[src/rtl/rd_empty_fwft_pkg.sv]
// Shared FIFO helpers: Gray/binary pointer conversion used by both the
// read-side empty logic and the write-side full logic.
package fifo_pkg;

  localparam int FIFO_PTR_WIDTH = 8;
  localparam int DATA_DEPTH     = 1 << FIFO_PTR_WIDTH;

  // Conversions run on a wide word; callers size-cast to their pointer width,
  // which is exact because leading zeros map to leading zeros both ways.
  localparam int MAX_PTR_BITS = 32;
  typedef logic [MAX_PTR_BITS-1:0] ptr_word_t;

  function automatic ptr_word_t bin2gray(input ptr_word_t b);
    return b ^ (b >> 1);
  endfunction

  function automatic ptr_word_t gray2bin(input ptr_word_t g);
    ptr_word_t b;
    b[MAX_PTR_BITS-1] = g[MAX_PTR_BITS-1];
    for (int i = MAX_PTR_BITS - 2; i >= 0; i--) begin
      b[i] = b[i+1] ^ g[i];
    end
    return b;
  endfunction

endpackage

[src/rtl/rd_empty_fwft_if.sv]
// Consumer-facing FWFT read port: pop request plus head-of-queue data and status.
interface rd_empty_fwft_if
  import fifo_pkg::*;
#(
  parameter int DATA_WIDTH = 16,
  parameter int PTR_WIDTH  = FIFO_PTR_WIDTH
);
  logic                  rd_en;
  logic [DATA_WIDTH-1:0] dout;
  logic                  dout_valid;
  logic                  empty;
  logic                  almost_empty;
  logic [PTR_WIDTH+1:0]  rd_level;

  // master: the FIFO read side; slave: the consumer
  modport master (
    input  rd_en,
    output dout, dout_valid, empty, almost_empty, rd_level
  );

  modport slave (
    output rd_en,
    input  dout, dout_valid, empty, almost_empty, rd_level
  );
endinterface

[src/rtl/rd_empty_fwft_ptr_sync.sv]
// Multi-flop synchronizer for a Gray-coded pointer crossing into this clock domain.
module ptr_sync #(
  parameter int WIDTH  = 9,
  parameter int STAGES = 2
) (
  input  logic             clk,
  input  logic             rst,
  input  logic [WIDTH-1:0] d,
  output logic [WIDTH-1:0] q
);

  logic [STAGES-1:0][WIDTH-1:0] sync_reg;

  always_ff @(posedge clk or posedge rst) begin
    if (rst) begin
      sync_reg <= '0;
    end else begin
      sync_reg <= {sync_reg[STAGES-2:0], d};
    end
  end

  assign q = sync_reg[STAGES-1];

endmodule

[src/rtl/rd_empty_fwft.sv]
// Async FIFO read side: synchronizes the write pointer, fetches from a 1-cycle
// latency memory and presents first-word-fall-through data via out + skid registers.
module rd_empty_fwft
  import fifo_pkg::*;
#(
  parameter int DATA_WIDTH       = 16,
  parameter int PTR_WIDTH        = 8,
  parameter int ALMOST_EMPTY_GAP = 3,
  parameter int SYNC_STAGES      = 2
) (
  input  logic                  rd_clk,
  input  logic                  rd_rst,
  input  logic [PTR_WIDTH:0]    w_ptr_gray,
  input  logic [DATA_WIDTH-1:0] mem_rd_data,
  output logic                  mem_rd_en,
  output logic [PTR_WIDTH-1:0]  rd_addr,
  output logic [PTR_WIDTH:0]    rd_ptr_gray,
  rd_empty_fwft_if.master       rd_if
);

  localparam int PW = PTR_WIDTH + 1;
  localparam int LW = PTR_WIDTH + 2;

  logic [PTR_WIDTH:0]    w2r_gray, w2r_bin, mem_level;
  logic [PTR_WIDTH:0]    rd_ptr_reg, rd_ptr_next, rd_ptr_gray_reg;
  logic                  out_vld_reg, out_vld_next;
  logic                  skid_vld_reg, skid_vld_next;
  logic                  inflight_reg;
  logic [DATA_WIDTH-1:0] out_q_reg, out_q_next;
  logic [DATA_WIDTH-1:0] skid_q_reg, skid_q_next;
  logic                  pop, mem_empty, out_free;
  logic [1:0]            occ;
  logic [LW-1:0]         level;

  ptr_sync #(.WIDTH(PW), .STAGES(SYNC_STAGES)) u_w2r_sync (
    .clk (rd_clk),
    .rst (rd_rst),
    .d   (w_ptr_gray),
    .q   (w2r_gray)
  );

  assign w2r_bin   = PW'(gray2bin(ptr_word_t'(w2r_gray)));
  assign mem_empty = (rd_ptr_gray_reg == w2r_gray);
  assign mem_level = w2r_bin - rd_ptr_reg;

  assign pop      = rd_if.rd_en & out_vld_reg;
  assign out_free = ~out_vld_reg | pop;
  assign occ      = 2'(out_vld_reg) + 2'(skid_vld_reg) + 2'(inflight_reg);

  // Never let out + skid + in-flight exceed two words after this cycle's pop.
  assign mem_rd_en   = ~mem_empty & ((occ - 2'(pop)) < 2'd2);
  assign rd_ptr_next = rd_ptr_reg + PW'(mem_rd_en);

  always_comb begin
    out_vld_next  = out_vld_reg;
    out_q_next    = out_q_reg;
    skid_vld_next = skid_vld_reg;
    skid_q_next   = skid_q_reg;
    if (out_free) begin
      if (skid_vld_reg) begin
        // Older skid word goes first; an arriving word takes its place.
        out_vld_next  = 1'b1;
        out_q_next    = skid_q_reg;
        skid_vld_next = inflight_reg;
        if (inflight_reg) begin
          skid_q_next = mem_rd_data;
        end
      end else if (inflight_reg) begin
        out_vld_next = 1'b1;
        out_q_next   = mem_rd_data;
      end else begin
        out_vld_next = 1'b0;
      end
    end else if (inflight_reg) begin
      skid_vld_next = 1'b1;
      skid_q_next   = mem_rd_data;
    end
  end

  always_ff @(posedge rd_clk or posedge rd_rst) begin
    if (rd_rst) begin
      rd_ptr_reg      <= '0;
      rd_ptr_gray_reg <= '0;
      out_vld_reg     <= 1'b0;
      skid_vld_reg    <= 1'b0;
      inflight_reg    <= 1'b0;
      out_q_reg       <= '0;
      skid_q_reg      <= '0;
    end else begin
      rd_ptr_reg      <= rd_ptr_next;
      // Gray taken from the next binary value so it stays aligned with rd_ptr_reg.
      rd_ptr_gray_reg <= PW'(bin2gray(ptr_word_t'(rd_ptr_next)));
      out_vld_reg     <= out_vld_next;
      skid_vld_reg    <= skid_vld_next;
      inflight_reg    <= mem_rd_en;
      out_q_reg       <= out_q_next;
      skid_q_reg      <= skid_q_next;
    end
  end

  assign level       = LW'(mem_level) + LW'(occ);
  assign rd_addr     = rd_ptr_reg[PTR_WIDTH-1:0];
  assign rd_ptr_gray = rd_ptr_gray_reg;

  assign rd_if.dout         = out_q_reg;
  assign rd_if.dout_valid   = out_vld_reg;
  assign rd_if.empty        = ~out_vld_reg;
  assign rd_if.rd_level     = level;
  assign rd_if.almost_empty = (level <= LW'(ALMOST_EMPTY_GAP));

endmodule

[src/flat_wrapper.sv]
// flat-port wrapper written by rule: the top's interface ports become plain ports
module rd_empty_fwft_flat import fifo_pkg::*;
#(
  parameter int DATA_WIDTH       = 16,
  parameter int PTR_WIDTH        = 8,
  parameter int ALMOST_EMPTY_GAP = 3,
  parameter int SYNC_STAGES      = 2
)
  (rd_clk, rd_rst, w_ptr_gray, mem_rd_data, mem_rd_en, rd_addr, rd_ptr_gray, rd_if_rd_en, rd_if_dout, rd_if_dout_valid, rd_if_empty, rd_if_almost_empty, rd_if_rd_level);
  rd_empty_fwft_if #(.DATA_WIDTH(DATA_WIDTH), .PTR_WIDTH(PTR_WIDTH)) rd_if_i ();
  input  logic rd_clk;
  input  logic rd_rst;
  input  logic [PTR_WIDTH:0] w_ptr_gray;
  input  logic [DATA_WIDTH-1:0] mem_rd_data;
  output logic mem_rd_en;
  output logic [PTR_WIDTH-1:0] rd_addr;
  output logic [PTR_WIDTH:0] rd_ptr_gray;
  input wire logic [$bits(rd_if_i.rd_en)-1:0] rd_if_rd_en;
  output wire logic [$bits(rd_if_i.dout)-1:0] rd_if_dout;
  output wire logic [$bits(rd_if_i.dout_valid)-1:0] rd_if_dout_valid;
  output wire logic [$bits(rd_if_i.empty)-1:0] rd_if_empty;
  output wire logic [$bits(rd_if_i.almost_empty)-1:0] rd_if_almost_empty;
  output wire logic [$bits(rd_if_i.rd_level)-1:0] rd_if_rd_level;
  assign rd_if_i.rd_en = rd_if_rd_en;
  assign rd_if_dout = rd_if_i.dout;
  assign rd_if_dout_valid = rd_if_i.dout_valid;
  assign rd_if_empty = rd_if_i.empty;
  assign rd_if_almost_empty = rd_if_i.almost_empty;
  assign rd_if_rd_level = rd_if_i.rd_level;
  rd_empty_fwft #(.DATA_WIDTH(DATA_WIDTH), .PTR_WIDTH(PTR_WIDTH), .ALMOST_EMPTY_GAP(ALMOST_EMPTY_GAP), .SYNC_STAGES(SYNC_STAGES)) u_core (.rd_clk(rd_clk), .rd_rst(rd_rst), .w_ptr_gray(w_ptr_gray), .mem_rd_data(mem_rd_data), .mem_rd_en(mem_rd_en), .rd_addr(rd_addr), .rd_ptr_gray(rd_ptr_gray), .rd_if(rd_if_i));
endmodule
[config.mk]
export PLATFORM = ihp-sg13g2
export DESIGN_NAME = rd_empty_fwft_flat
export DESIGN_NICKNAME = d
export VERILOG_FILES = /design/src/rtl/rd_empty_fwft_pkg.sv /design/src/rtl/rd_empty_fwft_if.sv /design/src/rtl/rd_empty_fwft_ptr_sync.sv /design/src/rtl/rd_empty_fwft.sv /design/src/flat_wrapper.sv
export SDC_FILE = /design/constraint.sdc
export NUM_CORES = 1
export LEC_CHECK = 0
export BUFFER_PORTS_ARGS = -buffer_cell sg13g2_buf_2
export CORE_AREA = 18 18 163 123
export DETAILED_ROUTE_END_ITERATION = 10
export DIE_AREA = 0 0 181 141
export GPL_ROUTABILITY_DRIVEN = 0
export PLACE_DENSITY = 0.78
export SETUP_SLACK_MARGIN = 0.2
export SKIP_LAST_GASP = 1
export SYNTH_ARGS = -nofsm -noshare
export SYNTH_HDL_FRONTEND = slang
export SYNTH_HIERARCHICAL = 1
export SYNTH_SLANG_ARGS = --single-unit
export TNS_END_PERCENT = 20
[constraint.sdc]
create_clock -name rd_clk -period 3.01 [get_ports rd_clk]
set_input_delay 0.4515 -clock rd_clk [delete_from_list [all_inputs] [get_ports rd_clk]]
set_output_delay 0.4515 -clock rd_clk [all_outputs]
set_load 0.03 [all_outputs]
==> results by group, run 1 <==
Worst hold path
  • Min-delay worst type: flip-flop to flip-flop

Global route
  • GR peak layer: Metal2
  • GR Util Metal4: 0.1087%
  • GRT overflow: 0
  • Gr usage total: 8.959%
  • Initial antenna violation count: 0
  • GRT Metal2 Usage: 23.51%
  • Largest net degree at the start of global routing: 17
  • Metal3 Use GR: 13.58%
  • First-pass GRT wire length: 26,820 um
  • Vias in the first global route: 4,128

Critical path
  • Critical Path End Type: primary output
  • Most used cell, CP: a221oi_1
  • Worst setup SP type: flip-flop
  • CP peak stage delay: 220 ps
  • Slowest cell on the critical path: mux4_1
  • R2R setup slack: 1060 ps
  • Critical path class: flip-flop to primary output
  • CP arrival: 2590 ps
  • Crit path max fanout: 6
  • Worst Path Required: 2560 ps
  • Crit path cell chain: xor2_1 -> xnor2_1 -> xnor2_1 -> buf_2 -> a221oi_1 -> a221oi_1 -> buf_2 -> buf_1 -> mux2_1 -> mux4_1 -> a221oi_1 -> nand3b_1 -> a221oi_1 -> buf_2

STA
  • RSZ-0062 raised after global routing: true
  • Headroom to the max-slew limit: 88.98%
  • Slack of the critical path: -33.88 ps
  • Final Cycle Share: 101.1%
  • Max-slew violation count: 0
  • Min Hold Slack: 192.6 ps
  • Final min period: 3044 ps
  • Final Hold Violating Endpoints: 0
  • Clk_skew: 14.69 ps
  • Fmax: 328.5 MHz
  • Max-fanout violation count: 1
  • Worst-Margin Slew: 276.4 ps
  • # setup viols final: 1

Placed design
  • HPWL after DPL: 12,060 um
  • Placed Area: 8544 um^2
  • Buffers on Ports: 74
  • Inst Count DP: 576
  • Dpl ws: 84.81 ps

Detailed routing
  • Antenna-violating nets left: 0
  • Routed wl Metal4: 936 um
  • Post-Route WL: 16,800 um
  • Pre-antenna DRT Iters: 4
  • Vias per std cell: 6.389
  • Wire per inst: 25.85 um
  • Vias: 4,153
  • WL Metal2: 8811 um
  • Iter 0 DRT Violations: 288
  • Drt drc: 0
  • DR WL Metal3: 6978 um

Synth
  • Gate Count Post-Synth: 497
  • Post-Syn Area per Cell: 15.92 um^2
  • Syn. warnings: 5
  • Post-synthesis register bit count: 70
  • Yosys cell types: 36
  • Netlist Area Pre-Place: 7914 um^2
  • Mapped Nets: 525
  • Post-synthesis sequential area ratio: 43.33%

Final layout
  • Nets: 670
  • Fin cells: 650
  • Fin area: 9810 um^2
  • Final Util: 66.53%
  • Layout area overhead: 23.96%
  • Antenna Cells: 0
  • Share of cells above drive strength 1: 19.54%

Die
  • Num tapcells: 0
  • Die area: 25,520 um^2
  • Die width: 181 um
  • Top-Level Pins: 75
  • Die Ht: 141 um
  • Row count: 27
  • Initial Util: 53.67%
  • Core area: 14,750 um^2

CTS
  • CTS Root Buffer Type: buf_8
  • Later-pin clock latency in the skew report: 290 ps
  • CTS tree: built
  • Clk pin slew, worst setup/hold paths: 30 ps
  • Clock Path Buffers: 2
  • Clock Sinks: 70
  • H-tree depth: 4
  • Num CTS Buffers: 17
  • Hold-fix buffers, CTS: 0

Pwr
  • Max rail drop VDD: 0.009007 V
  • Pwr/cell area: 597.9 nW/um^2
  • Static Leak: 386.3 nW

Outcome
  • Status: finished with violations
  • Failing checks: fanout limit, setup timing

Job
  • Max Cap Viol: 0
## through the flow
stage	total power, mW	TNS, ps
floorplan	3.781	0
global placement	4.415	0
detailed placement	4.490	0
CTS	5.800	0
global route	6.218	-691.5
finish	5.866	-33.88
## final timing paths
kind,from,to,depth (start not counted)
worst max-delay path,u_core/u_w2r_sync/q[4],rd_if_almost_empty,14
worst min-delay path,u_core/u_w2r_sync/sync_reg[0],u_core/u_w2r_sync/q[0],0
worst max register to register,u_core/rd_if.dout_valid,u_core/rd_ptr_gray[7],11
worst min register to register,u_core/u_w2r_sync/sync_reg[0],u_core/u_w2r_sync/q[0],0
max in group asynchronous,rd_rst,u_core/inflight_reg,5
min in group asynchronous,rd_rst,u_core/u_w2r_sync/sync_reg[3],2
## Yosys cell counts
master    number  area (um^2)
dfrbpq_1      70         3429
a21oi_1       57        517.1
nor2_1        53        384.7
xnor2_1       53        769.3
buf_1         36        261.3
nand2_1       31        225.0
and2_1        27        244.9
mux2_1        23        417.3
o21ai_1       14        127.0
nand3_1       12        108.9
nand3b_1      11        139.7
a22oi_1       10        108.5
inv_1         10        54.43
nand2b_1       9        81.65
nand4_1        9        97.98
nor4_1         9        97.98
xor2_1         9        130.6
nor3_1         8        72.58
a21o_1         7        88.91
a221oi_1       7        101.6
buf_2          5        45.36
nor2b_1        5        45.36
or2_1          4        36.29
nor4_2         3        65.32
buf_4          2        29.03
or3_1          2        25.40
or4_1          2        29.03
and3_1         1        12.70
buf_16         1        45.36
buf_8          1        23.59
inv_2          1        7.258
mux4_1         1        38.10
nand2_2        1        10.89
nand2b_2       1        14.52
nor2_2         1        10.89
nor3_2         1        16.33
## final cells by class
cell class | instances | area, um^2
clock buffers | 17 | 749.3
inverters | 11 | 61.69
repair buffers | 171 | 1415
fillers | 686 | 4935
clock inverters | 10 | 54.43
flip-flops and latches | 70 | 3440
multi-input cells | 371 | 4090
## report_power, final
part           internal (mW)  total [mW]  switching [mW]
combinational           1.16        2.83            1.67
clock                  0.804        1.13           0.326
sequential              1.75        1.91           0.161
## critical path: cells and delay by family, from the launching register on
kind	cells	cell delay (ps)
flip-flops	1	210
XOR/XNOR	3	510
AND/OR/NAND/NOR	1	120
AO/OA/AOI/OAI	4	560
multiplexers	2	390
buffers and inverters	4	510
## timing repair
item	in CTS	in global routing
pin swaps	27	16
setup endpoints to repair	8	8
setup buffers	37	10
gates resized for setup	22	3
## routing by layer
layer,vias up,share of wire [%]
Metal1,2049,-
Metal5,-,0.45
Metal2,1925,52
Metal3,169,42
Metal4,10,5.6
## layout by cell type, fill, tap and decap left out, drive strengths merged
| master | instances |
|---|---|
| nand2b | 10 |
| or3 | 2 |
| a21oi | 57 |
| o21ai | 14 |
| or2 | 4 |
| dfrbpq | 70 |
| xor2 | 9 |
| xnor2 | 53 |
| a221oi | 7 |
| and3 | 1 |
| nor4 | 12 |
| nand3 | 12 |
| mux2 | 23 |
| mux4 | 1 |
| a21o | 7 |
| nand2 | 32 |
| buf | 188 |
| or4 | 2 |
| nor2 | 54 |
| and2 | 27 |
| nand3b | 11 |
| nor2b | 5 |
| nand4 | 9 |
| inv | 21 |
| a22oi | 10 |
| nor3 | 9 |
## logic make-up (layout without fill, tap and decap cells)
kind of cell    count (synthesis)  after routing  share of synthesized area, %
compound gates                 95             95                         11.92
buf+inv                        56            209                         5.892
mux                            24             24                         5.755
xor+xnor                       62             62                         11.37
flops                          70             70                         43.33
simple gates                  190            190                         21.73
(Power assumes the default switching activity.)
==> run 2: changes to the inputs <==
CAP_MARGIN = 5   (was not set)
CORE_AREA = 18 18 178 133   (was 18 18 163 123)
DIE_AREA = 0 0 196 151   (was 0 0 181 141)
PLACE_DENSITY = 0.66   (was 0.78)
==> run 2 against run 1 <==
Net effect:
- the run ends with fanout limit unresolved
- clock power about the same
- worst hold slack worse by 2.5 ps
- sequential cell count is the same
- first-iteration DRC count down 20%
- sequential power about the same
- count of clock-buffer cells in the layout unchanged
- cell count is 2.2% lower
- sequential share of layout area is 0.48 points higher
- critical endpoint unchanged
- largest cell class unchanged
- highest routed layer is now Metal4
==> results by group, run 2 (synthesis gave the netlist of run 1 again) <==
Outcome
  • Status: finished with violations
  • Failing checks: fanout limit

Final layout
  • Fin cells: 636
  • Share of cells above drive strength 1: 19.18%
  • Fill count: 1,044
  • Layout area overhead: 22.15%
  • Multi-input logic area: 4055 um^2
  • Sequential cell area: 3436 um^2
  • Final Util: 53.49%
  • Antenna Cells: 0
  • Nets: 656
  • Commonest non-fill, non-tap cell in the layout: buf_2
  • Most frequent cells in the layout: 85 x buf_2, 71 x buf_1, 66 x dfrbpq_1

Pwr
  • Max rail drop VDD: 0.005540 V
  • Net Switching: 2.081 mW
  • Sw Ratio: 36.07%
  • Clock power frac: 19.5%
  • Static Leak: 584.0 nW
  • Comb power frac: 47.5%
  • Pwr/cell area: 596.7 nW/um^2
  • Seq pwr share: 33.0%
  • Internal power: 3.687 mW

STA
  • Fmax: 336.1 MHz
  • Final Hold Violating Endpoints: 0
  • Final min period: 2976 ps
  • Headroom to the max-slew limit: 89.18%
  • Worst-Margin Slew: 271.3 ps
  • RSZ-0062 raised after global routing: true
  • Clk_skew: 8.737 ps
  • Max-fanout violation count: 1
  • # setup viols final: 0
  • Final Cycle Share: 98.85%
  • Max-slew violation count: 0

Die
  • Num tapcells: 0
  • Die area: 29,600 um^2
  • Row count: 30
  • Die width: 196 um
  • Initial Util: 43.80%
  • Top-Level Pins: 75
  • Core area: 18,070 um^2
  • Die Ht: 151 um

Detailed routing
  • Drt drc: 0
  • Antenna-violating nets left: 0
  • Iter 0 DRT Violations: 229
  • Wire per inst: 24.48 um
  • Pre-antenna DRT Iters: 4
  • Vias per std cell: 6.014
  • Vias: 3,825
  • Post-Route WL: 15,570 um

Global route
  • First-pass GRT wire length: 25,330 um
  • Largest net degree at the start of global routing: 17
  • Gr usage total: 7.318%
  • Initial antenna violation count: 0
  • Vias in the first global route: 4,028
  • GRT overflow: 0

Worst hold path
  • Min-delay worst type: flip-flop to flip-flop

Job
  • Max Cap Viol: 0

Placed design
  • Buffers on Ports: 74
  • Inst Count DP: 575
  • HPWL after DPL: 12,110 um

CTS
  • Clock Sinks: 70
  • H-tree depth: 4
  • Clk pin slew, worst setup/hold paths: 30 ps
  • Num CTS Buffers: 17
  • Clock Path Buffers: 2
  • Hold-fix buffers, CTS: 0
  • Later-pin clock latency in the skew report: 290 ps
  • CTS tree: built
  • CTS Root Buffer Type: buf_8

Critical path
  • Worst setup SP type: flip-flop
  • Critical path class: flip-flop to primary output
  • Crit path max fanout: 8
  • Critical Path End Type: primary output
  • Worst Path Required: 2560 ps
  • CP arrival: 2520 ps
run 2: cell type report:
cell class | instances | share of cell area (%)
clock buffer | 17 | 7.752
clock inverter | 10 | 0.5631
inverter | 11 | 0.6381
multi-input combinational | 371 | 41.95
sequential | 70 | 35.55
timing repair buffer | 157 | 13.55
run 2: what timing repair did:
| action | CTS | global route |
|---|---|---|
| setup endpoints to repair | 9 | 8 |
| setup buffers | 27 | 7 |
| gates resized for setup | 13 | 3 |
| pin swaps | 15 | 9 |
| cloned | 0 | 0 |
run 2: worst paths after layout:
check	from	to	slack, ps	depth (start not counted)
worst max-delay path	u_core/u_w2r_sync/q[8]	rd_if_almost_empty	30	17
worst min-delay path	u_core/u_w2r_sync/sync_reg[3]	u_core/u_w2r_sync/q[3]	190	0
worst max register to register	u_core/rd_ptr_gray[8]	u_core/rd_ptr_gray[7]	1170	9
worst min register to register	u_core/u_w2r_sync/sync_reg[3]	u_core/u_w2r_sync/q[3]	190	0
max in group asynchronous	rd_rst	u_core/skid_q_reg[5]	1720	5
min in group asynchronous	rd_rst	u_core/u_w2r_sync/sync_reg[1]	390	2
run 2: stage by stage:
stage	cell area [um^2]	setup TNS (ps)	hold WS (ps)	worst slack, ps	power [mW]
floorplan	7916	0	183.6	193.2	3.781
detailed placement	8539	0	184.2	56.86	4.488
finish	9667	0	190.1	34.48	5.768
CTS	9600	0	189.9	50.41	5.763
global route	9667	-801.6	194.0	-170.0	6.131
global placement	8539	0	184.3	190.1	4.439
run 2: layer usage:
metal   share of wire [%]  up-vias  global-route usage, %  wire length, um
Metal1                  -     2022                      -                -
Metal2                 54     1737                  18.44             8414
Metal3                 45       66                  11.73             6934
Metal4                1.4        0                0.03147              220
Metal5                  0        -                      0                0
run 2: power by group through the flow:
stage                     logic, mW  registers (mW)  clock network [mW]
after floorplan                1.73            2.05                   0
after global placement         2.54            1.90                   0
after detailed placement       2.57            1.91                   0
after CTS                      2.71            1.91                1.14
after global routing           3.01            1.94                1.18
final                          2.74            1.90                1.13
run 2: worst max-delay path: stages, from the launching register on:
cell	delay, ps
dfrbpq_2	190
xnor2_1	160
xnor2_1	130
buf_2	120
xnor2_1	90
buf_2	120
buf_1	100
buf_2	140
nand4_1	160
a21oi_2	120
nor4_2	60
buf_2	100
nor2_2	120
buf_1	100
o21ai_1	70
a221oi_1	190
a221oi_1	120
buf_2	140
